Note: the PDK is modified. The flow below ran on IHP SG13G2 with a modified .lib file, in which the cells' delays, pin capacitances and power were randomly rescaled. The results are therefore not those of the original IHP SG13G2. The other PDK files (.lef, .gds, wire RC) are unchanged.

===== config.mk =====
export PLATFORM = ihp-sg13g2
export DESIGN_NAME = input_conditioner
export DESIGN_NICKNAME = d
export VERILOG_FILES = /design/src/rtl/input_conditioner.sv
export SDC_FILE = /design/constraint.sdc
export NUM_CORES = 1
export LEC_CHECK = 0
export BUFFER_PORTS_ARGS = -buffer_cell sg13g2_buf_2
export CAP_MARGIN = 10
export CORE_ASPECT_RATIO = 0.6
export CORE_UTILIZATION = 55
export DETAILED_ROUTE_END_ITERATION = 8
export LIB_FILES = /design/modified/sg13g2_stdcell_typ_1p20V_25C.lib
export PLACE_DENSITY = 0.76
export SETUP_SLACK_MARGIN = 0.15
export SYNTH_ARGS = -nofsm -noshare
export SYNTH_HDL_FRONTEND = slang
export SYNTH_SLANG_ARGS = --single-unit
export TNS_END_PERCENT = 10

===== constraint.sdc =====
create_clock -name sysclk -period 1 [get_ports sysclk]
set_clock_uncertainty 0.05 [all_clocks]
set_input_delay 0.1 -clock sysclk [delete_from_list [all_inputs] [get_ports sysclk]]
set_output_delay 0.1 -clock sysclk [all_outputs]
set_load 0.1 [all_outputs]

===== src/rtl/input_conditioner.sv =====
// input_conditioner
//   Conditions raw, bouncing board inputs (buttons, switches) for the datapath.
//   Each channel has a 2-FF synchronizer and a debounce FSM with a
//   consecutive-sample counter. The outputs are a clean level plus one-cycle
//   rise and fall strobes. Channels are fully independent.
module input_conditioner #(
  parameter int N_IN            = 2,
  parameter int DEBOUNCE_CYCLES = 1250000,
  parameter int CNT_W           = 21
) (
  input  logic            sysclk,
  input  logic            reset,
  input  logic [N_IN-1:0] raw_in,
  output logic [N_IN-1:0] level_out,
  output logic [N_IN-1:0] rise_pulse,
  output logic [N_IN-1:0] fall_pulse
);

  typedef enum logic [1:0] {
    STABLE_LO,
    CONFIRM_HI,
    STABLE_HI,
    CONFIRM_LO
  } state_e;

  // Terminal count: this is the last confirm sample before a change is accepted.
  localparam logic [CNT_W-1:0] CNT_LAST   = CNT_W'(DEBOUNCE_CYCLES - 1);
  localparam logic [CNT_W-1:0] CNT_ONE    = CNT_W'(1);
  // With a single-sample debounce, the confirm states are skipped entirely.
  localparam bit               ACCEPT_NOW = (DEBOUNCE_CYCLES == 1);

  logic [N_IN-1:0] sync1_q;
  logic [N_IN-1:0] sync2_q;

  // Two-stage synchronizer: only sync2_q is ever seen by the debounce logic.
  always_ff @(posedge sysclk) begin
    // NOTE: all clocked state uses non-blocking assignment, so that every
    // register samples the pre-edge values of its inputs.
    if (reset) begin
      sync1_q <= '0;
      sync2_q <= '0;
    end else begin
      sync1_q <= raw_in;
      sync2_q <= sync1_q;
    end
  end

  for (genvar ch = 0; ch < N_IN; ch++) begin : g_ch
    state_e           state_q;
    logic [CNT_W-1:0] cnt_q;
    logic             level_q;
    logic             rise_q;
    logic             fall_q;

    // Debounce FSM: accept a new level after DEBOUNCE_CYCLES consecutive mismatched samples.
    always_ff @(posedge sysclk) begin
      if (reset) begin
        state_q <= STABLE_LO;
        cnt_q   <= '0;
        level_q <= 1'b0;
        rise_q  <= 1'b0;
        fall_q  <= 1'b0;
      end else begin
        // NOTE: the strobes default low every cycle. Only an acceptance raises
        // them, so each strobe lasts exactly one cycle.
        rise_q <= 1'b0;
        fall_q <= 1'b0;
        unique case (state_q)
          STABLE_LO: begin
            if (sync2_q[ch]) begin
              if (ACCEPT_NOW) begin
                state_q <= STABLE_HI;
                cnt_q   <= '0;
                level_q <= 1'b1;
                rise_q  <= 1'b1;
              end else begin
                state_q <= CONFIRM_HI;
                cnt_q   <= CNT_ONE;
              end
            end
          end
          CONFIRM_HI: begin
            if (!sync2_q[ch]) begin
              // A single sample back at the stable value discards the partial confirm.
              state_q <= STABLE_LO;
              cnt_q   <= '0;
            end else if (cnt_q == CNT_LAST) begin
              state_q <= STABLE_HI;
              cnt_q   <= '0;
              level_q <= 1'b1;
              rise_q  <= 1'b1;
            end else begin
              cnt_q <= cnt_q + CNT_ONE;
            end
          end
          STABLE_HI: begin
            if (!sync2_q[ch]) begin
              if (ACCEPT_NOW) begin
                state_q <= STABLE_LO;
                cnt_q   <= '0;
                level_q <= 1'b0;
                fall_q  <= 1'b1;
              end else begin
                state_q <= CONFIRM_LO;
                cnt_q   <= CNT_ONE;
              end
            end
          end
          CONFIRM_LO: begin
            if (sync2_q[ch]) begin
              state_q <= STABLE_HI;
              cnt_q   <= '0;
            end else if (cnt_q == CNT_LAST) begin
              state_q <= STABLE_LO;
              cnt_q   <= '0;
              level_q <= 1'b0;
              fall_q  <= 1'b1;
            end else begin
              cnt_q <= cnt_q + CNT_ONE;
            end
          end
          default: begin
            state_q <= STABLE_LO;
            cnt_q   <= '0;
          end
        endcase
      end
    end

    assign level_out[ch]  = level_q;
    assign rise_pulse[ch] = rise_q;
    assign fall_pulse[ch] = fall_q;
  end

endmodule


===== ihp-sg13g2_excerpts/config.mk =====
# Some lines of ihp-sg13g2/config.mk
# The design's config.mk overrides what is set with ?=.
export DONT_USE_CELLS += \
sg13g2_lgcp_1 \
sg13g2_sighold \
sg13g2_slgcp_1 \
sg13g2_dfrbp_2
export IO_PLACER_V ?= Metal2
export IO_PLACER_H ?= Metal3
export MIN_ROUTING_LAYER    ?= Metal2
export MAX_ROUTING_LAYER    ?= Metal5

===== ihp-sg13g2_excerpts/tech.lef =====
# Some lines of ihp-sg13g2/lef/sg13g2_tech.lef
LAYER Metal2
  TYPE ROUTING ;
  DIRECTION VERTICAL ;
  PITCH 0.48 ;
  WIDTH 0.20 ;
END Metal2
LAYER Metal3
  TYPE ROUTING ;
  DIRECTION HORIZONTAL ;
  PITCH 0.42 ;
  WIDTH 0.20 ;
END Metal3
LAYER Metal4
  TYPE ROUTING ;
  DIRECTION VERTICAL ;
  PITCH 0.48 ;
  WIDTH 0.20 ;
END Metal4
LAYER Metal5
  TYPE ROUTING ;
  DIRECTION HORIZONTAL ;
  PITCH 0.42 ;
  WIDTH 0.20 ;
END Metal5
# Some lines of ihp-sg13g2/lef/sg13g2_stdcell.lef
SITE CoreSite
  CLASS CORE ;
  SIZE 0.48 BY 3.78 ;
END CoreSite

===== ihp-sg13g2_excerpts/setRC.tcl =====
# Some lines of ihp-sg13g2/setRC.tcl
# Resistance in kohm and capacitance in pF, per um of wire. Final timing uses extracted values instead.
set_layer_rc -layer Metal2 -resistance 2.53519E-03 -capacitance 1.69121E-04
set_layer_rc -layer Metal3 -resistance 1.54329E-03 -capacitance 1.82832E-04
set_layer_rc -layer Metal4 -resistance 6.31424E-04 -capacitance 1.66454E-04
set_layer_rc -layer Metal5 -resistance 6.84051E-04 -capacitance 8.57431E-05
set_wire_rc -signal -resistance 2.07259E-03 -capacitance 1.73072E-04
set_wire_rc -clock -resistance 2.48603E-03 -capacitance 1.44812E-04

===== ihp-sg13g2_excerpts/modified/cells.lib =====
/* modified .lib (not the original values) */
/* An excerpt, not the whole library; the values are the modified ones that the flow read. It holds,
   for a selection of cell families, the type with the most instances after synthesis of the first
   run. It also covers part of the worst setup path after layout of the first run. Delay tables are
   given for some arcs of that path, cut to the rows and columns near its slews and loads. Further
   tables are examples, with their first few index points only. Everything else is left out. */
/* /design/modified/sg13g2_stdcell_typ_1p20V_25C.lib (modified) */
library (sg13g2_stdcell_typ_1p20V_25C) {
  delay_model : table_lookup;
  capacitive_load_unit (1,pf);
  leakage_power_unit : "1pW";
  time_unit : "1ns";
  voltage_unit : "1V";
  nom_voltage : 1.2;
  power_lut_template (POWER_7x7ds1) {
    variable_1 : input_transition_time;
    variable_2 : total_output_net_capacitance;
  }
  lu_table_template (TIMING_DELAY_7x7ds1) {
    variable_1 : input_net_transition;
    variable_2 : total_output_net_capacitance;
  }
  power_lut_template (passive_POWER_7x1ds1) {
    variable_1 : input_transition_time;
  }
  cell (sg13g2_a21oi_1) {
    area : 9.072;
    cell_leakage_power : 105.319;
    pin (Y) {
      direction : "output";
      function : "!((A1*A2)+B1)";
      max_capacitance : 0.3;
      timing () {
        related_pin : "A1";
        timing_sense : negative_unate;
        timing_type : combinational;
        cell_fall (TIMING_DELAY_7x7ds1) {
          index_1 ("0.0186, 0.0966");
          index_2 ("0.001, 0.0234");
          values ( \
            "0.0406718, 0.138305", \
            "0.0706916, 0.181576" \
          );
        }
      }
      internal_power () {
        related_pin : "B1";
        rise_power (POWER_7x7ds1) {
          index_1 ("0.0186, 0.0966, 0.174");
          index_2 ("0.001, 0.0234, 0.039");
          values ( \
            "0.00156539, 0.00187772, 0.00184891", \
            "0.0015239, 0.00170401, 0.00173753", \
            "0.0016314, 0.00165057, 0.00169211" \
          );
        }
      }
    }
    pin (A1) {
      direction : "input";
      capacitance : 0.00310434;
      rise_capacitance : 0.0030755;
      fall_capacitance : 0.00313318;
    }
    pin (A2) {
      direction : "input";
      capacitance : 0.00314097;
      rise_capacitance : 0.00318869;
      fall_capacitance : 0.00309325;
    }
    pin (B1) {
      direction : "input";
      capacitance : 0.00296464;
      rise_capacitance : 0.00303726;
      fall_capacitance : 0.00289202;
    }
  }
  cell (sg13g2_and2_1) {
    area : 9.072;
    cell_leakage_power : 108.712;
    pin (X) {
      direction : "output";
      function : "(A*B)";
      max_capacitance : 0.3;
      timing () {
        related_pin : "A";
        timing_sense : positive_unate;
        timing_type : combinational;
        cell_rise (TIMING_DELAY_7x7ds1) {
          index_1 ("0.0186, 0.0966");
          index_2 ("0.001, 0.0234, 0.039");
          values ( \
            "0.0563529, 0.11482, 0.151967", \
            "0.0837141, 0.143008, 0.180091" \
          );
        }
      }
    }
    pin (A) {
      direction : "input";
      capacitance : 0.00254256;
      rise_capacitance : 0.00254437;
      fall_capacitance : 0.00254074;
    }
    pin (B) {
      direction : "input";
      capacitance : 0.00253612;
      rise_capacitance : 0.0025895;
      fall_capacitance : 0.00248274;
    }
  }
  cell (sg13g2_buf_1) {
    area : 7.2576;
    cell_leakage_power : 84.9441;
    pin (X) {
      direction : "output";
      function : "A";
      max_capacitance : 0.3;
    }
    pin (A) {
      direction : "input";
      capacitance : 0.00287451;
      rise_capacitance : 0.00291177;
      fall_capacitance : 0.00283724;
    }
  }
  cell (sg13g2_buf_2) {
    area : 9.072;
    pin (X) {
      direction : "output";
      function : "A";
      max_capacitance : 0.6;
      timing () {
        related_pin : "A";
        timing_sense : positive_unate;
        timing_type : combinational;
        cell_fall (TIMING_DELAY_7x7ds1) {
          index_1 ("0.0186, 0.0966");
          index_2 ("0.001, 0.0468");
          values ( \
            "0.0549429, 0.110311", \
            "0.0875958, 0.144134" \
          );
        }
      }
    }
    pin (A) {
      direction : "input";
      capacitance : 0.00332646;
      rise_capacitance : 0.00338201;
      fall_capacitance : 0.00327091;
    }
  }
  cell (sg13g2_dfrbpq_1) {
    area : 48.9888;
    cell_leakage_power : 403.308;
    pin (Q) {
      direction : "output";
      function : "IQ";
      max_capacitance : 0.3;
    }
    pin (CLK) {
      direction : "input";
      capacitance : 0.00307434;
      rise_capacitance : 0.00329598;
      fall_capacitance : 0.00281577;
      internal_power () {
        rise_power (passive_POWER_7x1ds1) {
          index_1 ("0.0186, 0.0966");
          values ( \
            "0.0104945, 0.0101275" \
          );
        }
      }
    }
    pin (D) {
      direction : "input";
      capacitance : 0.00157578;
      rise_capacitance : 0.00156458;
      fall_capacitance : 0.00158699;
    }
    pin (RESET_B) {
      direction : "input";
      capacitance : 0.00564619;
      rise_capacitance : 0.00565721;
      fall_capacitance : 0.005637;
    }
    ff (IQ,IQN) {
      clear : "RESET_B'";
      clocked_on : "CLK";
      next_state : "D";
    }
  }
  cell (sg13g2_dfrbpq_2) {
    area : 50.8032;
    pin (Q) {
      direction : "output";
      function : "IQ";
      max_capacitance : 0.6;
      timing () {
        related_pin : "CLK";
        timing_sense : non_unate;
        timing_type : rising_edge;
        cell_rise (TIMING_DELAY_7x7ds1) {
          index_1 ("0.0186, 0.0966, 0.174");
          index_2 ("0.001, 0.0468");
          values ( \
            "0.102162, 0.145939", \
            "0.125067, 0.168839", \
            "0.140736, 0.184498" \
          );
        }
      }
    }
    pin (CLK) {
      direction : "input";
      capacitance : 0.00308476;
      rise_capacitance : 0.00330677;
      fall_capacitance : 0.00282574;
    }
    pin (D) {
      direction : "input";
      capacitance : 0.00157984;
      rise_capacitance : 0.0015688;
      fall_capacitance : 0.0015909;
    }
    pin (RESET_B) {
      direction : "input";
      capacitance : 0.0056951;
      rise_capacitance : 0.0057066;
      fall_capacitance : 0.00568552;
    }
    ff (IQ,IQN) {
      clear : "RESET_B'";
      clocked_on : "CLK";
      next_state : "D";
    }
  }
  cell (sg13g2_inv_1) {
    area : 5.4432;
    cell_leakage_power : 42.2121;
    pin (Y) {
      direction : "output";
      function : "!(A)";
      max_capacitance : 0.3;
      timing () {
        related_pin : "A";
        timing_sense : negative_unate;
        timing_type : combinational;
        cell_rise (TIMING_DELAY_7x7ds1) {
          index_1 ("0.0186, 0.0966, 0.174");
          index_2 ("0.001, 0.0234, 0.039");
          values ( \
            "0.0168631, 0.0696155, 0.105072", \
            "0.0326634, 0.104451, 0.14132", \
            "0.0405566, 0.132045, 0.173214" \
          );
        }
      }
    }
    pin (A) {
      direction : "input";
      capacitance : 0.00275275;
      rise_capacitance : 0.00280243;
      fall_capacitance : 0.00270308;
    }
  }
  cell (sg13g2_mux2_1) {
    area : 18.144;
    cell_leakage_power : 179.827;
    pin (X) {
      direction : "output";
      function : "(!S*A0)+(S*A1)";
      max_capacitance : 0.3;
      timing () {
        related_pin : "A0";
        timing_sense : positive_unate;
        timing_type : combinational;
        cell_rise (TIMING_DELAY_7x7ds1) {
          index_1 ("0.0186, 0.0966, 0.174");
          index_2 ("0.001, 0.0234");
          values ( \
            "0.0536561, 0.101618", \
            "0.0777754, 0.125964", \
            "0.0941884, 0.142983" \
          );
        }
      }
    }
    pin (A0) {
      direction : "input";
      capacitance : 0.00311422;
      rise_capacitance : 0.00316177;
      fall_capacitance : 0.00306665;
    }
    pin (A1) {
      direction : "input";
      capacitance : 0.00323076;
      rise_capacitance : 0.00327813;
      fall_capacitance : 0.0031834;
    }
    pin (S) {
      direction : "input";
      capacitance : 0.00565635;
      rise_capacitance : 0.00570818;
      fall_capacitance : 0.00560451;
    }
  }
  cell (sg13g2_nand4_1) {
    area : 10.8864;
    cell_leakage_power : 68.6788;
    pin (Y) {
      direction : "output";
      function : "!(A*B*C*D)";
      max_capacitance : 0.3;
      timing () {
        related_pin : "C";
        timing_sense : negative_unate;
        timing_type : combinational;
        cell_fall (TIMING_DELAY_7x7ds1) {
          index_1 ("0.0186, 0.0966");
          index_2 ("0.001, 0.0234, 0.039");
          values ( \
            "0.0815654, 0.264827, 0.39101", \
            "0.107985, 0.295715, 0.422327" \
          );
        }
      }
      internal_power () {
        related_pin : "D";
        rise_power (POWER_7x7ds1) {
          index_1 ("0.0186, 0.0966, 0.174");
          index_2 ("0.001, 0.0234");
          values ( \
            "0.00179325, 0.00176444", \
            "0.0016379, 0.00170052", \
            "0.00165528, 0.00165776" \
          );
        }
      }
    }
    pin (A) {
      direction : "input";
      capacitance : 0.0024978;
      rise_capacitance : 0.00252515;
      fall_capacitance : 0.00247043;
    }
    pin (B) {
      direction : "input";
      capacitance : 0.002619;
      rise_capacitance : 0.00270307;
      fall_capacitance : 0.00253491;
    }
    pin (C) {
      direction : "input";
      capacitance : 0.00263529;
      rise_capacitance : 0.00273043;
      fall_capacitance : 0.00254016;
    }
    pin (D) {
      direction : "input";
      capacitance : 0.00260943;
      rise_capacitance : 0.0027155;
      fall_capacitance : 0.00250336;
    }
  }
  cell (sg13g2_nor2_1) {
    area : 7.2576;
    cell_leakage_power : 75.4604;
    pin (Y) {
      direction : "output";
      function : "!(A+B)";
      max_capacitance : 0.3;
    }
    pin (A) {
      direction : "input";
      capacitance : 0.00261498;
      rise_capacitance : 0.00259047;
      fall_capacitance : 0.00263949;
    }
    pin (B) {
      direction : "input";
      capacitance : 0.00251039;
      rise_capacitance : 0.00257378;
      fall_capacitance : 0.00244699;
    }
  }
  cell (sg13g2_nor4_2) {
    area : 21.7728;
    pin (Y) {
      direction : "output";
      function : "!(A+B+C+D)";
      max_capacitance : 0.6;
      timing () {
        related_pin : "D";
        timing_sense : negative_unate;
        timing_type : combinational;
        cell_rise (TIMING_DELAY_7x7ds1) {
          index_1 ("0.0186, 0.0966");
          index_2 ("0.001, 0.0468");
          values ( \
            "0.0373595, 0.203948", \
            "0.0519223, 0.219319" \
          );
        }
      }
    }
    pin (A) {
      direction : "input";
      capacitance : 0.00495264;
      rise_capacitance : 0.00489542;
      fall_capacitance : 0.00500984;
    }
    pin (B) {
      direction : "input";
      capacitance : 0.00491676;
      rise_capacitance : 0.00490184;
      fall_capacitance : 0.00493167;
    }
    pin (C) {
      direction : "input";
      capacitance : 0.00487797;
      rise_capacitance : 0.00490213;
      fall_capacitance : 0.00485381;
    }
    pin (D) {
      direction : "input";
      capacitance : 0.00475921;
      rise_capacitance : 0.00491806;
      fall_capacitance : 0.00460036;
    }
  }
  cell (sg13g2_o21ai_1) {
    area : 9.072;
    cell_leakage_power : 81.0496;
    pin (Y) {
      direction : "output";
      function : "!((A1+A2)*B1)";
      max_capacitance : 0.3;
      timing () {
        related_pin : "A1";
        timing_sense : negative_unate;
        timing_type : combinational;
        cell_rise (TIMING_DELAY_7x7ds1) {
          index_1 ("0.0186, 0.0966");
          index_2 ("0.001, 0.0234");
          values ( \
            "0.0427786, 0.143121", \
            "0.0610229, 0.16386" \
          );
        }
      }
    }
    pin (A1) {
      direction : "input";
      capacitance : 0.00289953;
      rise_capacitance : 0.00297919;
      fall_capacitance : 0.00281987;
    }
    pin (A2) {
      direction : "input";
      capacitance : 0.00287292;
      rise_capacitance : 0.00303368;
      fall_capacitance : 0.00271215;
    }
    pin (B1) {
      direction : "input";
      capacitance : 0.00276028;
      rise_capacitance : 0.00283767;
      fall_capacitance : 0.00268289;
    }
  }
  cell (sg13g2_or4_1) {
    area : 14.5152;
    cell_leakage_power : 96.805;
    pin (X) {
      direction : "output";
      function : "(A+B+C+D)";
      max_capacitance : 0.3;
      timing () {
        related_pin : "A";
        timing_sense : positive_unate;
        timing_type : combinational;
        cell_rise (TIMING_DELAY_7x7ds1) {
          index_1 ("0.0186, 0.0966, 0.174");
          index_2 ("0.001, 0.0234");
          values ( \
            "0.058093, 0.117984", \
            "0.0951418, 0.154901", \
            "0.120743, 0.181565" \
          );
        }
      }
    }
    pin (A) {
      direction : "input";
      capacitance : 0.00225143;
      rise_capacitance : 0.00226289;
      fall_capacitance : 0.00223997;
    }
    pin (B) {
      direction : "input";
      capacitance : 0.00217252;
      rise_capacitance : 0.00220306;
      fall_capacitance : 0.00214199;
    }
    pin (C) {
      direction : "input";
      capacitance : 0.00214402;
      rise_capacitance : 0.00218837;
      fall_capacitance : 0.00209968;
    }
    pin (D) {
      direction : "input";
      capacitance : 0.00207259;
      rise_capacitance : 0.00216332;
      fall_capacitance : 0.00198187;
    }
  }
  cell (sg13g2_tiehi) {
    area : 7.2576;
    cell_leakage_power : 38.9043;
    pin (L_HI) {
      direction : "output";
      function : "1";
    }
  }
  cell (sg13g2_xor2_1) {
    area : 14.5152;
    cell_leakage_power : 112.738;
    pin (X) {
      direction : "output";
      function : "(A^B)";
      max_capacitance : 0.3;
      timing () {
        related_pin : "A";
        timing_sense : non_unate;
        timing_type : combinational;
        cell_rise (TIMING_DELAY_7x7ds1) {
          index_1 ("0.0186, 0.0966");
          index_2 ("0.001, 0.0234, 0.039");
          values ( \
            "0.0369975, 0.12012, 0.177051", \
            "0.0550239, 0.140973, 0.198089" \
          );
        }
      }
    }
    pin (A) {
      direction : "input";
      capacitance : 0.00649216;
      rise_capacitance : 0.00656942;
      fall_capacitance : 0.00641487;
    }
    pin (B) {
      direction : "input";
      capacitance : 0.00580324;
      rise_capacitance : 0.00589495;
      fall_capacitance : 0.00571153;
    }
  }
}

The following results are with the modified .lib, not the original.
=== After elaboration in Yosys (flattened, before gate mapping) ===
Index checks and enable logic that the tools add are counted.

* Add/sub/neg operators: 2
* Multiply operators: 0
* Divide/modulo/power cells: 0
* $lt $le $gt $ge: 0
* Equality and inequality tests: 24
* Shift-type cells: 0
* Muxes and demuxes: 38
* Bitwise operators: 6
* Reduce and logical (&&, ||, !) cells: 14

{| class="wikitable"
|+ Operator list
! cell !! count
|-
| 21-bit two-way mux || 10
|-
| 21-bit one-hot mux with 4 select lines || 2
|-
| 21-bit by 1-bit adder with 21-bit output (second input constant) || 2
|-
| 21-bit equality test (second input constant) || 2
|-
| 2-bit two-way mux || 12
|-
| 2-bit != test (second input constant) || 12
|-
| 2-bit one-hot mux with 4 select lines || 2
|-
| 3-bit != test (second input constant) || 4
|-
| 3-bit OR reduction || 4
|-
| 1-bit two-way mux || 10
|-
| 5-bit AND reduction || 2
|-
| 2-bit equality test (second input constant) || 4
|-
| 4-bit AND reduction || 2
|-
| 1-bit inverter || 6
|-
| 2-bit by 1-bit equality test with 1-bit output (second input constant) || 2
|-
| 2-bit logical NOT || 2
|-
| 1-bit one-hot mux with 2 select lines || 2
|-
| 2-bit AND reduction || 2
|-
| 2-bit nonzero test || 2
|}

* Register bits after elaboration: 56
* Bits in latches: 0
* Memory bits (writable): 0
* ROM bits: 0
* Input bits: 4
* Output and inout port bits: 6
* Word-level logic and storage cells: 96
* Memories kept: 0

=== Depth between registers and ports, before layout ===
Gate-level depths: netlist of the first run.

* Depth after elaboration: 4
* Gate-level depth with buffers: 8
* Depth with buffers taken out: 5

=== Worst setup path before layout of the first run ===
Ideal clock, no wire load.

* Kind: register -> register
* Start: register g_ch[0].cnt_q[2]
* End: register g_ch[0].cnt_q[19]
* Setup time: 0.077 ns
* Data arrival time: 0.774 ns
* Required time: 0.873 ns
* Path slack: 0.099 ns
* Cell stages (with the launch flop): 8
* Buffers on the path: 2
* Period minus slack after synthesis: 0.901 ns
* Path through: dfrbpq_1 nand4_1 buf_4 nor4_2 buf_4 nand3_1 mux2_1 a21oi_1

* Word-level cells in the longest chain between the ends: 4
* Elaborated cells between the ends (all ways): 6
* Those cells by class: 1 x add/sub; 1 x eq/ne; 4 x mux

{| class="wikitable"
|+ RTL lines
! what !! line !! source
|-
| start, declared || 50 || <nowiki>logic [CNT_W-1:0] cnt_q;</nowiki>
|-
| start signal, assigned || 93 || <nowiki>cnt_q <= cnt_q + CNT_ONE;</nowiki>
|-
| start signal, assigned || 119 || <nowiki>cnt_q <= cnt_q + CNT_ONE;</nowiki>
|-
| 21-bit by 1-bit adder with 21-bit output / 21-bit equality test (equally long branches) || -- ||
|-
| 21-bit two-way mux (*) || 87, 113 ||
|-
| 21-bit two-way mux, on equally long branches || 110, 83 ||
|-
| 21-bit one-hot mux with 4 select lines (*) || 68 || <nowiki>unique case (state_q)</nowiki>
|}

Every way passes the cells marked *; elsewhere a longest branch is shown, timed or not.
A chain may end at the register's enable or synchronous reset.

=== Final worst setup path of the first run ===
* Start: register g_ch[0].cnt_q[2]
* End: register g_ch[0].cnt_q[18]

Same word-level chain as after synthesis.

=== Cells and area after synthesis of the first run, for the excerpt's cell types ===
{| class="wikitable"
|+ Instances and area
! cell type !! count !! area (um2)
|-
| dfrbpq_1 || 56 || 2,743.4
|-
| nand4_1 || 39 || 424.6
|-
| a21oi_1 || 37 || 335.7
|-
| nor2_1 || 29 || 210.5
|-
| o21ai_1 || 24 || 217.7
|-
| buf_1 || 21 || 152.4
|-
| inv_1 || 21 || 114.3
|-
| and2_1 || 14 || 127.0
|-
| buf_2 || 12 || 108.9
|-
| or4_1 || 4 || 58.1
|-
| mux2_1 || 3 || 54.4
|-
| nor4_2 || 2 || 43.5
|-
| xor2_1 || 2 || 29.0
|-
| tiehi || 1 || 7.3
|-
| types not in the excerpt (20) || 170 || 1,725.4
|-
| all cells || 435 || 6,352.1
|}

=== Slew, load and delay along the final worst setup path of the first run ===
Loads are pin plus wire capacitance. Wire resistance can move a delay away from a plain table lookup.

* Kind: register -> register
* Clock arrival at the launching flip-flop: 0.2280 ns

{| class="wikitable"
|+ Arcs
! cell type !! pins !! edge in and out !! input wire delay (ns) !! input slew (ns) !! load capacitance (pF) !! arc delay (ns) !! arrival at the output (ns)
|-
| dfrbpq_2 || CLK->Q || rise->rise || 0.0000 || 0.0500 || 0.0219 || 0.1312 || 0.3592
|-
| nand4_1 || C->Y || rise->fall || 0.0004 || 0.0345 || 0.0046 || 0.1163 || 0.4759
|-
| buf_2 || A->X || fall->fall || 0.0000 || 0.0916 || 0.0347 || 0.1266 || 0.6025
|-
| nor4_2 || D->Y || fall->rise || 0.0008 || 0.0597 || 0.0380 || 0.1794 || 0.7827
|-
| buf_2 || A->X || rise->rise || 0.0011 || 0.2211 || 0.0225 || 0.1467 || 0.9304
|-
| a21oi_2 || A1->Y || rise->fall || 0.0002 || 0.0551 || 0.0042 || 0.0581 || 0.9888
|-
| o21ai_1 || A1->Y || fall->rise || 0.0000 || 0.0398 || 0.0044 || 0.0632 || 1.0520
|-
| a21oi_1 || A1->Y || rise->fall || 0.0000 || 0.0511 || 0.0031 || 0.0626 || 1.1147
|}

* Data arrival time: 1.1147 ns
* Required time: 1.1067 ns
* Path slack: -0.0080 ns

The following results are with the modified .lib, not the original.
==> impl_metrics.ini, run 1 <==
[place]
io_buffer_count = 9
pre_cts_slack_ns = -0.0714
globalplace.congestion = 0.485
place_hpwl_microns = 9520

[yosys]
post_synthesis_register_bit_count = 56
synth-xor-area-share = 0.00686
muxShareOfSynthArea = 0.00857
post-synth-top-count-cell = dfrbpq_1
cell_area_after_synthesis_sq_mm = 0.00635
yosysWarningCount = 1
ys_top_cells_by_count = dfrbpq_1 (56), nand4_1 (39), a21oi_1 (37), nand3_1 (36), nand2_1 (31)
synth_seq_area_share = 0.432
synth_compound_gate_area_share = 0.102
synthesis.area_per_instance_sq_um = 14.6
dominant_synthesized_flop_cell = dfrbpq_1
post_synthesis_instance_total = 435
synth_largest_area_cell = dfrbpq_1
ranking_of_synthesized_cells_by_area = dfrbpq_1 (43%), nand4_1 (6.7%), a21oi_1 (5.3%)
post_synth_num_cell_types = 34
synth_top_cell_area_share = 0.432
synth-simple-area-share = 0.373
synth_comb_area_leader = simple AND/OR/NAND/NOR gates

[routing]
drc_errors = 0
num_vias = 3389
detail_route.first_pass.iterations = 4
avgRoutedWirePerCell_microns = 22.9
ant_nets = 0
first_iter_violations = 219
wl_microns = 12300
viasPerCell = 6.30

[cts]
clock_tree_sinks = 56
ctsRootBufferMaster = buf_4
tritoncts = done
numCtsBuffers = 9
ctsHtreeMaxLevel = 3
clockBufferDepth = 2
clock_latency_on_the_worst_skew_pair_ns = 0.23
clkSlewWorstSetupHoldPaths_ns = 0.05

[grt]
first_pass_grt_wire_length_microns = 20100
grt_max_degree = 9
grt_pass1_vias = 3390
gr-usage-all-layers = 0.0836
overflow_left_after_global_routing = 0
grt_antenna_before_repair = 0

[timing]
timing.slew.headroom = 0.906
slew_viol_final = 0
part_of_the_cycle_the_worst_path_needs = 1.01
fmax_mhz = 992
finalSetupViolCount = 4
number_of_max_fanout_violations_in_the_final_report = 0
timing.final.hold_violations = 0
worstMarginPinSlew_ns = 0.237
tns_ns = -0.0214
rsz0062_at_grt = true
final_critical_path_setup_slack_ns = -0.00802
post-route-min-period_ns = 1.01

[floorplan]
die_outline_width_microns = 174
core_region_area_sq_mm = 0.0110
floorplan.rows = 21
num_io_pins = 10
die_h_microns = 118
floorplan.tapcells = 0
initial_utilization = 0.579
design.die.area_sq_mm = 0.0205

[pwr]
power_share_of_the_sequential_group = 0.731
total_leakage_power_nw = 182
p_clk_frac = 0.220
p_per_area_mw_per_mm2 = 538
switching_power_uw = 715
switching_fraction = 0.179
comb_power_frac = 0.049
vdd.ir_drop.worst_v = 0.00503
cell_internal_pwr_mw = 3.27

[worst_setup_path]
arrival_ns = 1.11
crit-reg2reg-capture = g_ch[0].cnt_q[18]
largest_fanout_on_the_critical_path = 7
worst-setup-path-type = reg -> reg
worst-r2r-setup-slack_ns = -0.008
crit_start_category = register
end_kind = register
r2r-start = g_ch[0].cnt_q[2]
cp_data_required_time_ns = 1.11
ff2ff_path_depth = 7

[outcome]
run_status = complete, but fails checks
violated_checks = negative setup slack

[job]
timing.max_cap.violations = 0

[cells_and_area]
area.growth.synth_to_final_pct = 16.5
antenna_cells_inserted = 0
design.final.nets = 537
final_layout_size_suffix_gt1_frac = 0.147

[hold_path]
worst_hold_startpoint = reset
classification_of_the_worst_slack_hold_path = in -> reg
whs_endpoint = g_ch[0].state_q[1]
whs_path_depth = 3
==> area by class of cell <==
| type | count | area [sq um] |
|---|---|---|
| multi-input cells | 317 | 3200 |
| flip-flops and latches | 56 | 2770 |
| clock inverters | 7 | 38.1 |
| repair buffers | 72 | 748 |
| fillers | 543 | 3570 |
| inverters | 21 | 114 |
| clock buffers | 9 | 131 |
| tie cells | 56 | 406 |
==> routing by layer <==
layer / vias up / wire (microns) / global-route usage
Metal5: - / 35 / 0
Metal4: 6 / 363 / 0
Metal3: 90 / 6360 / 0.151
Metal2: 1547 / 5590 / 0.188
Metal1: 1746 / - / -
==> layout by cell type (no fill, tap or decap), types with 3 or more instances in the layout <==
cell / synthesis / routed
dfrbpq_2: 0 / 13
nand2b_1: 6 / 6
or4_1: 4 / 4
or2_1: 4 / 4
mux2_1: 3 / 3
tiehi: 1 / 56
nor4_2: 2 / 4
and2_2: 0 / 5
buf_4: 6 / 10
dfrbpq_1: 56 / 43
a21oi_2: 0 / 4
o21ai_1: 24 / 24
a21oi_1: 37 / 33
nor2b_1: 17 / 17
nand3b_1: 7 / 7
buf_8: 1 / 9
dlygate4sd3_1: 0 / 3
nor4_1: 12 / 10
nor3_1: 17 / 15
and4_1: 11 / 10
buf_2: 12 / 24
nand4_1: 39 / 39
nand2_2: 1 / 3
nand3_1: 36 / 36
inv_1: 21 / 28
a221oi_1: 4 / 4
nor2_1: 29 / 27
and2_1: 14 / 9
nand2_1: 31 / 29
and3_1: 7 / 7
or3_1: 4 / 4
buf_1: 21 / 35
==> power groups by stage <==
stage          clock network [mW]  registers, mW  logic, mW
2_1_floorplan                   0           2.95      0.128
3_3_place_gp                    0           2.95      0.174
3_5_place_dp                    0           2.95      0.178
4_1_cts                     0.903           2.91      0.186
5_1_grt                     0.987           2.91      0.214
6_report                    0.877           2.91      0.194
==> stage by stage <==
stage,utilization,area (sq um),std cells,power [mW],hold WS [ns]
finish,0.675,7400,538,3.98,0.0378
global route,0.675,7400,538,4.11,0.0264
CTS,0.657,7200,535,4.00,0.0304
detailed placement,0.632,6930,511,3.13,0.101
global placement,0.632,6930,511,3.12,0.0978
floorplan,-,6770,490,3.08,0.0960
==> flip-flops by register name (all words and copies together), names as in the netlist <==
| name | cells |
|---|---|
| sync1_q | 2 |
| g_ch.rise_q | 2 |
| g_ch.level_q | 2 |
| sync2_q | 2 |
| g_ch.cnt_q | 42 |
| g_ch.fall_q | 2 |
| g_ch.state_q | 4 |
==> worst max-delay path by stage <==
stage / slack (ns) / startpoint / end
final: -0.008 / g_ch[0].cnt_q[2] / g_ch[0].cnt_q[18]
after global routing: -0.09 / g_ch[0].cnt_q[2] / g_ch[0].cnt_q[13]
after CTS: 0.002 / g_ch[1].cnt_q[2] / g_ch[1].level_q
after detailed placement: -0.07 / g_ch[1].cnt_q[3] / g_ch[1].level_q
after global placement: -0.003 / g_ch[1].cnt_q[3] / g_ch[1].level_q
after floorplan: 0.13 / g_ch[1].cnt_q[2] / g_ch[1].cnt_q[13]
==> cell families after synthesis <==
group	count (synthesis)
muxes	3
xor gates and xnor gates	3
and+or+nand+nor	243
AOI/OAI and AO/OA	68
other	1
DFF	56
buffers and inverters	61
==> what timing repair did <==
action,in CTS,in global routing
setup endpoints to repair,48,50
pin swaps,5,32
setup buffers,5,3
hold buffers,3,0
endpoints found under the hold margin,4,0
resized for setup,3,43
==> critical path: stages, from the launching register on <==
cell      delay (ns)
dfrbpq_2        0.13
nand4_1         0.12
buf_2           0.13
nor4_2          0.18
buf_2           0.15
a21oi_2         0.06
o21ai_1         0.06
a21oi_1         0.06
No activity file was read; power rests on OpenSTA's default activity.
==> inputs of run 2 (changes only) <==
CELL_PAD_IN_SITES_DETAIL_PLACEMENT = 0   (was default)
CELL_PAD_IN_SITES_GLOBAL_PLACEMENT = 1   (was default)
CORE_UTILIZATION = 50   (was 55)
PLACE_DENSITY = 0.84   (was 0.76)
The following results are with the modified .lib, not the original.
==> run 2 against run 1 <==
Net effect: the flow still finishes with violations (negative setup slack); clock power rose by 45%; power rose by 10%; combinational power rose by 4%; first-iteration DRC count fell by 10%; critical path type unchanged; critical endpoint is now g_ch[1].cnt_q[17]; highest routed layer unchanged.
==> impl_metrics.ini, run 2 (synthesis gave the netlist of run 1 again) <==
[routing]
avgRoutedWirePerCell_microns = 23.7
wl_microns = 13400
drc_errors = 0
ant_nets = 0
viasPerCell = 6.24
num_vias = 3522
first_iter_violations = 197
detail_route.first_pass.iterations = 4

[outcome]
violated_checks = negative setup slack
run_status = complete, but fails checks

[pwr]
power.total_mw = 4.40
power_share_of_the_sequential_group = 0.666
p_per_area_mw_per_mm2 = 568
cell_internal_pwr_mw = 3.59
switching_power_uw = 807
vdd.ir_drop.worst_v = 0.00536
switching_fraction = 0.183
comb_power_frac = 0.046
total_leakage_power_nw = 215
p_clk_frac = 0.289

[cells_and_area]
register_with_the_most_flip_flops = g_ch.cnt_q
mostFrequentLayoutCells = tiehi (56), buf_1 (49), nand4_1 (39)
design.final.nets = 563
final.fill_count = 638
finish.cell_count_without_fillers = 564
max_reg_flops = 42
area.growth.synth_to_final_pct = 22.0
final_area_sq_mm = 0.00775
layout_commonest_cell = tiehi
antenna_cells_inserted = 0
layout_top_registers = g_ch.cnt_q (42), g_ch.state_q (4)
postLayoutCoreUtil = 0.643
final_layout_size_suffix_gt1_frac = 0.188

[grt]
first_pass_grt_wire_length_microns = 21400
grt_pass1_vias = 3588
grt_max_degree = 9
grt_antenna_before_repair = 0
gr-usage-all-layers = 0.0840
overflow_left_after_global_routing = 0

[floorplan]
initial_utilization = 0.527
die_h_microns = 122
core_region_area_sq_mm = 0.0121
die_outline_width_microns = 181
floorplan.rows = 22
design.die.area_sq_mm = 0.0221
num_io_pins = 10
floorplan.tapcells = 0

[worst_setup_path]
cp_slowest_cell = nand4_1
worst_path_largest_cell_delay_ns = 0.15
worstPathBufferInverterCount = 2
timing.critical_path.max_delay_family = simple AND/OR/NAND/NOR gates
path_cells = nand4_1 > buf_2 > nor4_2 > nand4_1 > buf_4 > nand4_1 > nand3_1
arrival_ns = 1.06
worst-setup-path-type = reg -> reg
crit_start_category = register
worst-r2r-setup-slack_ns = -0.03
largest_fanout_on_the_critical_path = 8
timing.critical_path.mode_cell = nand4_1
cp_num_cells = 7
ff2ff_path_depth = 7
cp_data_required_time_ns = 1.03
end_kind = register

[place]
place_hpwl_microns = 10000
pre_cts_slack_ns = -0.0551
dp.cells = 533
io_buffer_count = 9
placed_cell_area_sq_mm = 0.00711
globalplace.congestion = 0.482

[timing]
fmax_mhz = 972
timing.final.hold_violations = 0
timing.slew.headroom = 0.916
post-route-min-period_ns = 1.03
slew_viol_final = 0
final_critical_path_setup_slack_ns = -0.0289
finalSetupViolCount = 12
rsz0062_at_grt = true
number_of_max_fanout_violations_in_the_final_report = 0
worstMarginPinSlew_ns = 0.210
part_of_the_cycle_the_worst_path_needs = 1.03

[cts]
clockBufferDepth = 2
clkSlewWorstSetupHoldPaths_ns = 0.03
ctsRootBufferMaster = buf_8
tritoncts = done
ctsHtreeMaxLevel = 3
numCtsBuffers = 9
clock_tree_sinks = 56
clock_latency_on_the_worst_skew_pair_ns = 0.17

[job]
timing.max_cap.violations = 0

[hold_path]
whs_path_depth = 3
classification_of_the_worst_slack_hold_path = in -> reg
[run 2: power by group through the flow]
stage	Sequential [mW]	Clock [mW]	Combinational, mW
2_1_floorplan	2.95	0	0.128
3_3_place_gp	2.95	0	0.183
3_5_place_dp	2.95	0	0.184
6_report	2.93	1.27	0.201
4_1_cts	2.93	1.29	0.194
5_1_grt	2.93	1.36	0.223
[run 2: worst paths after layout]
path / from / to
hold reg to reg: sync1_q[0] / sync2_q[0]
setup / recovery: g_ch[1].cnt_q[3] / g_ch[1].cnt_q[17]
setup reg to reg: g_ch[1].cnt_q[3] / g_ch[1].cnt_q[17]
hold / removal: reset / g_ch[0].cnt_q[0]
[run 2: final cells by class]
| cell class | instances | area, sq um | share of cell area |
|---|---|---|---|
| Clock inverter | 7 | 38.1 | 0.00492 |
| Multi-Input combinational cell | 317 | 3250 | 0.419 |
| Sequential cell | 56 | 2780 | 0.359 |
| Timing Repair Buffer | 98 | 949 | 0.122 |
| Inverter | 21 | 114 | 0.0148 |
| Tie cell | 56 | 406 | 0.0525 |
| Clock buffer | 9 | 212 | 0.0274 |
[run 2: worst register-to-register path: stages, from the launching register on]
cell	delay, ns
dfrbpq_2	0.12
nand4_1	0.15
buf_2	0.12
nor4_2	0.06
nand4_1	0.15
buf_4	0.13
nand4_1	0.04
nand3_1	0.13
[run 2: layer usage]
metal	track usage	vias to the layer above	wire (microns)
Metal1	-	1794	-
Metal5	0.000943	-	46
Metal4	0.000871	4	381
Metal2	0.176	1633	5670
Metal3	0.159	91	7270
[run 2: what timing repair did]
item | CTS | global route
hold buffers | 2 | 0
endpoints found under the hold margin | 2 | 0
setup endpoints to repair | 46 | 50
setup buffers | 4 | 9
pin swaps | 69 | 35
resized for setup | 39 | 25
[run 2: through the flow]
stage / hold slack (ns) / TNS [ns]
global placement: 0.0980 / -0.0231
global route: 0.0824 / -1.48
floorplan: 0.0960 / 0
finish: 0.0827 / -0.169
CTS: 0.0743 / -0.0393
detailed placement: 0.103 / -0.163
==> inputs of run 3 (changes only) <==
CORE_UTILIZATION = 37   (was 50)
PLACE_DENSITY = 0.66   (was 0.84)
SLEW_MARGIN = 5   (was default)
The following results are with the modified .lib, not the original.
==> run 3 against run 2 <==
Net effect: the run still ends with negative setup slack unresolved; highest routed layer unchanged; non-clock buffer count shrank 6; power shrank 0.28%; via count decreased by 3.5%; critical path type unchanged; core utilization is 18 points lower; die area increased by 26%; combinational power hardly changed; critical path depth increased by 1; flip-flop and latch count did not move; sequential power about the same; fmax grew 1.9%; global-route usage is 1.9 points lower; cell count down 1.1%.
==> impl_metrics.ini, run 3 (synthesis gave the netlist of run 1 again) <==
[routing]
detail_route.first_pass.iterations = 4
drc_errors = 0
num_vias = 3399
routed-wl-metal3_microns = 6940
first_iter_violations = 146
avgRoutedWirePerCell_microns = 22.9
wl_metal2_microns = 5720
wl_microns = 12800
viasPerCell = 6.09
ant_nets = 0
metal4_wire_len_microns = 123

[cells_and_area]
final_layout_size_suffix_gt1_frac = 0.159
seq_area_sq_mm = 0.00277
mostFrequentLayoutCells = tiehi (56), buf_1 (48), dfrbpq_1 (42)
multi_input_comb_area_sq_mm = 0.00323
max_reg_flops = 42
antenna_cells_inserted = 0
design.final.nets = 557
register_with_the_most_flip_flops = g_ch.cnt_q
layout_top_registers = g_ch.cnt_q (42), g_ch.state_q (4)
area.growth.synth_to_final_pct = 21.5
postLayoutCoreUtil = 0.466
layout_commonest_cell = tiehi
finish.cell_count_without_fillers = 558
final.fill_count = 1031

[hold_path]
classification_of_the_worst_slack_hold_path = reg -> reg
worst_hold_startpoint = sync1_q[0]
whs_endpoint = sync2_q[0]
whs_path_depth = 1

[pwr]
comb_power_frac = 0.046
p_clk_frac = 0.287
power.total_mw = 4.39
cell_internal_pwr_mw = 3.59
p_per_area_mw_per_mm2 = 568
power_share_of_the_sequential_group = 0.667
switching_fraction = 0.181
vdd.ir_drop.worst_v = 0.00531
total_leakage_power_nw = 399
switching_power_uw = 794

[worst_setup_path]
arrival_ns = 1.06
end_kind = register
ff2ff_path_depth = 8
cp_data_required_time_ns = 1.05
r2r-start = g_ch[1].cnt_q[2]
largest_fanout_on_the_critical_path = 6
path_cells = nand4_1 > buf_2 > nor4_2 > nand4_1 > buf_4 > buf_4 > nand3_1 > nand3_1
worstPathBufferInverterCount = 3
worst_path_largest_cell_delay_ns = 0.15
crit_start_category = register
cp_num_cells = 8
cp_slowest_cell = nand4_1
worst-setup-path-type = reg -> reg
timing.critical_path.max_delay_family = simple AND/OR/NAND/NOR gates
worst-r2r-setup-slack_ns = -0.009
launching_instance_or_port_of_the_critical_path = g_ch[1].cnt_q[2]
crit-reg2reg-capture = g_ch[1].cnt_q[7]

[cts]
clock_latency_on_the_worst_skew_pair_ns = 0.17
clock_tree_sinks = 56
tritoncts = done
clkSlewWorstSetupHoldPaths_ns = 0.03
numCtsBuffers = 9
clockBufferDepth = 2
ctsHtreeMaxLevel = 3
ctsRootBufferMaster = buf_8

[timing]
post-route-min-period_ns = 1.01
number_of_max_fanout_violations_in_the_final_report = 0
fmax_mhz = 991
rsz0062_at_grt = true
tns_ns = -0.0213
finalSetupViolCount = 5
timing.slew.headroom = 0.910
worstMarginPinSlew_ns = 0.225
slew_viol_final = 0
final_critical_path_setup_slack_ns = -0.00930
part_of_the_cycle_the_worst_path_needs = 1.01
timing.final.hold_violations = 0

[grt]
grt_antenna_before_repair = 0
overflow_left_after_global_routing = 0
grt_max_degree = 9
gr-usage-all-layers = 0.0653
grt_pass1_vias = 3490
first_pass_grt_wire_length_microns = 20900

[outcome]
run_status = complete, but fails checks
violated_checks = negative setup slack

[floorplan]
floorplan.tapcells = 0
design.die.area_sq_mm = 0.0279
core_region_area_sq_mm = 0.0166
floorplan.rows = 26
die_outline_width_microns = 204
initial_utilization = 0.384
num_io_pins = 10
die_h_microns = 136

[job]
timing.max_cap.violations = 0

[place]
place_hpwl_microns = 9640
io_buffer_count = 9
dp.cells = 521
globalplace.congestion = 0.466
## run 3: how the worst max path moves through the flow
stage                         to
2_1_floorplan  g_ch[1].cnt_q[13]
3_3_place_gp     g_ch[0].level_q
3_5_place_dp    g_ch[1].cnt_q[2]
4_1_cts         g_ch[0].cnt_q[7]
5_1_grt         g_ch[1].cnt_q[7]
6_report        g_ch[1].cnt_q[7]
## run 3: power by group through the flow
stage          combinational [mW]  sequential (mW)  clock, mW
6_report                    0.201             2.93       1.26
5_1_grt                     0.224             2.92       1.40
4_1_cts                     0.195             2.92       1.31
3_5_place_dp                0.185             2.95          0
3_3_place_gp                0.184             2.95          0
2_1_floorplan               0.128             2.95          0
## run 3: cell type report
cell class                 instances  share of cell area
multi-input combinational        317               0.419
sequential                        56               0.359
timing repair buffer              92               0.123
tie                               56              0.0527
clock buffer                       9              0.0275
inverter                          21              0.0148
clock inverter                     7             0.00494
## run 3: metrics by stage
step	worst slack (ns)	hold slack [ns]	instance area, sq um
finish	-0.00930	0.107	7720
global route	-0.0770	0.0988	7720
CTS	0.0262	0.0940	7440
detailed placement	-0.109	0.102	7010
global placement	-0.0172	0.0986	7000
floorplan	0.125	0.0960	6770
## run 3: repair_timing
item | 4_1_cts | 5_1_grt
gates resized for setup | 17 | 36
pin swaps | 12 | 37
setup endpoints to repair | 49 | 50
hold buffers | 2 | 0
hold endpoints to repair | 2 | 0
setup buffers | 9 | 10
## run 3: layer usage
layer	GRT usage	share of wire	vias up
Metal4	0	0.0096	4
Metal2	0.134	0.45	1560
Metal5	0	0.0010	-
Metal1	-	-	1788
Metal3	0.127	0.54	47
## run 3: worst reg2reg max path: cells and delay by family, from the launching register on
| kind | cells | stage delay (ns) |
|---|---|---|
| and+or+nand+nor | 5 | 0.44 |
| DFF | 1 | 0.12 |
| buffers and inverters | 3 | 0.32 |
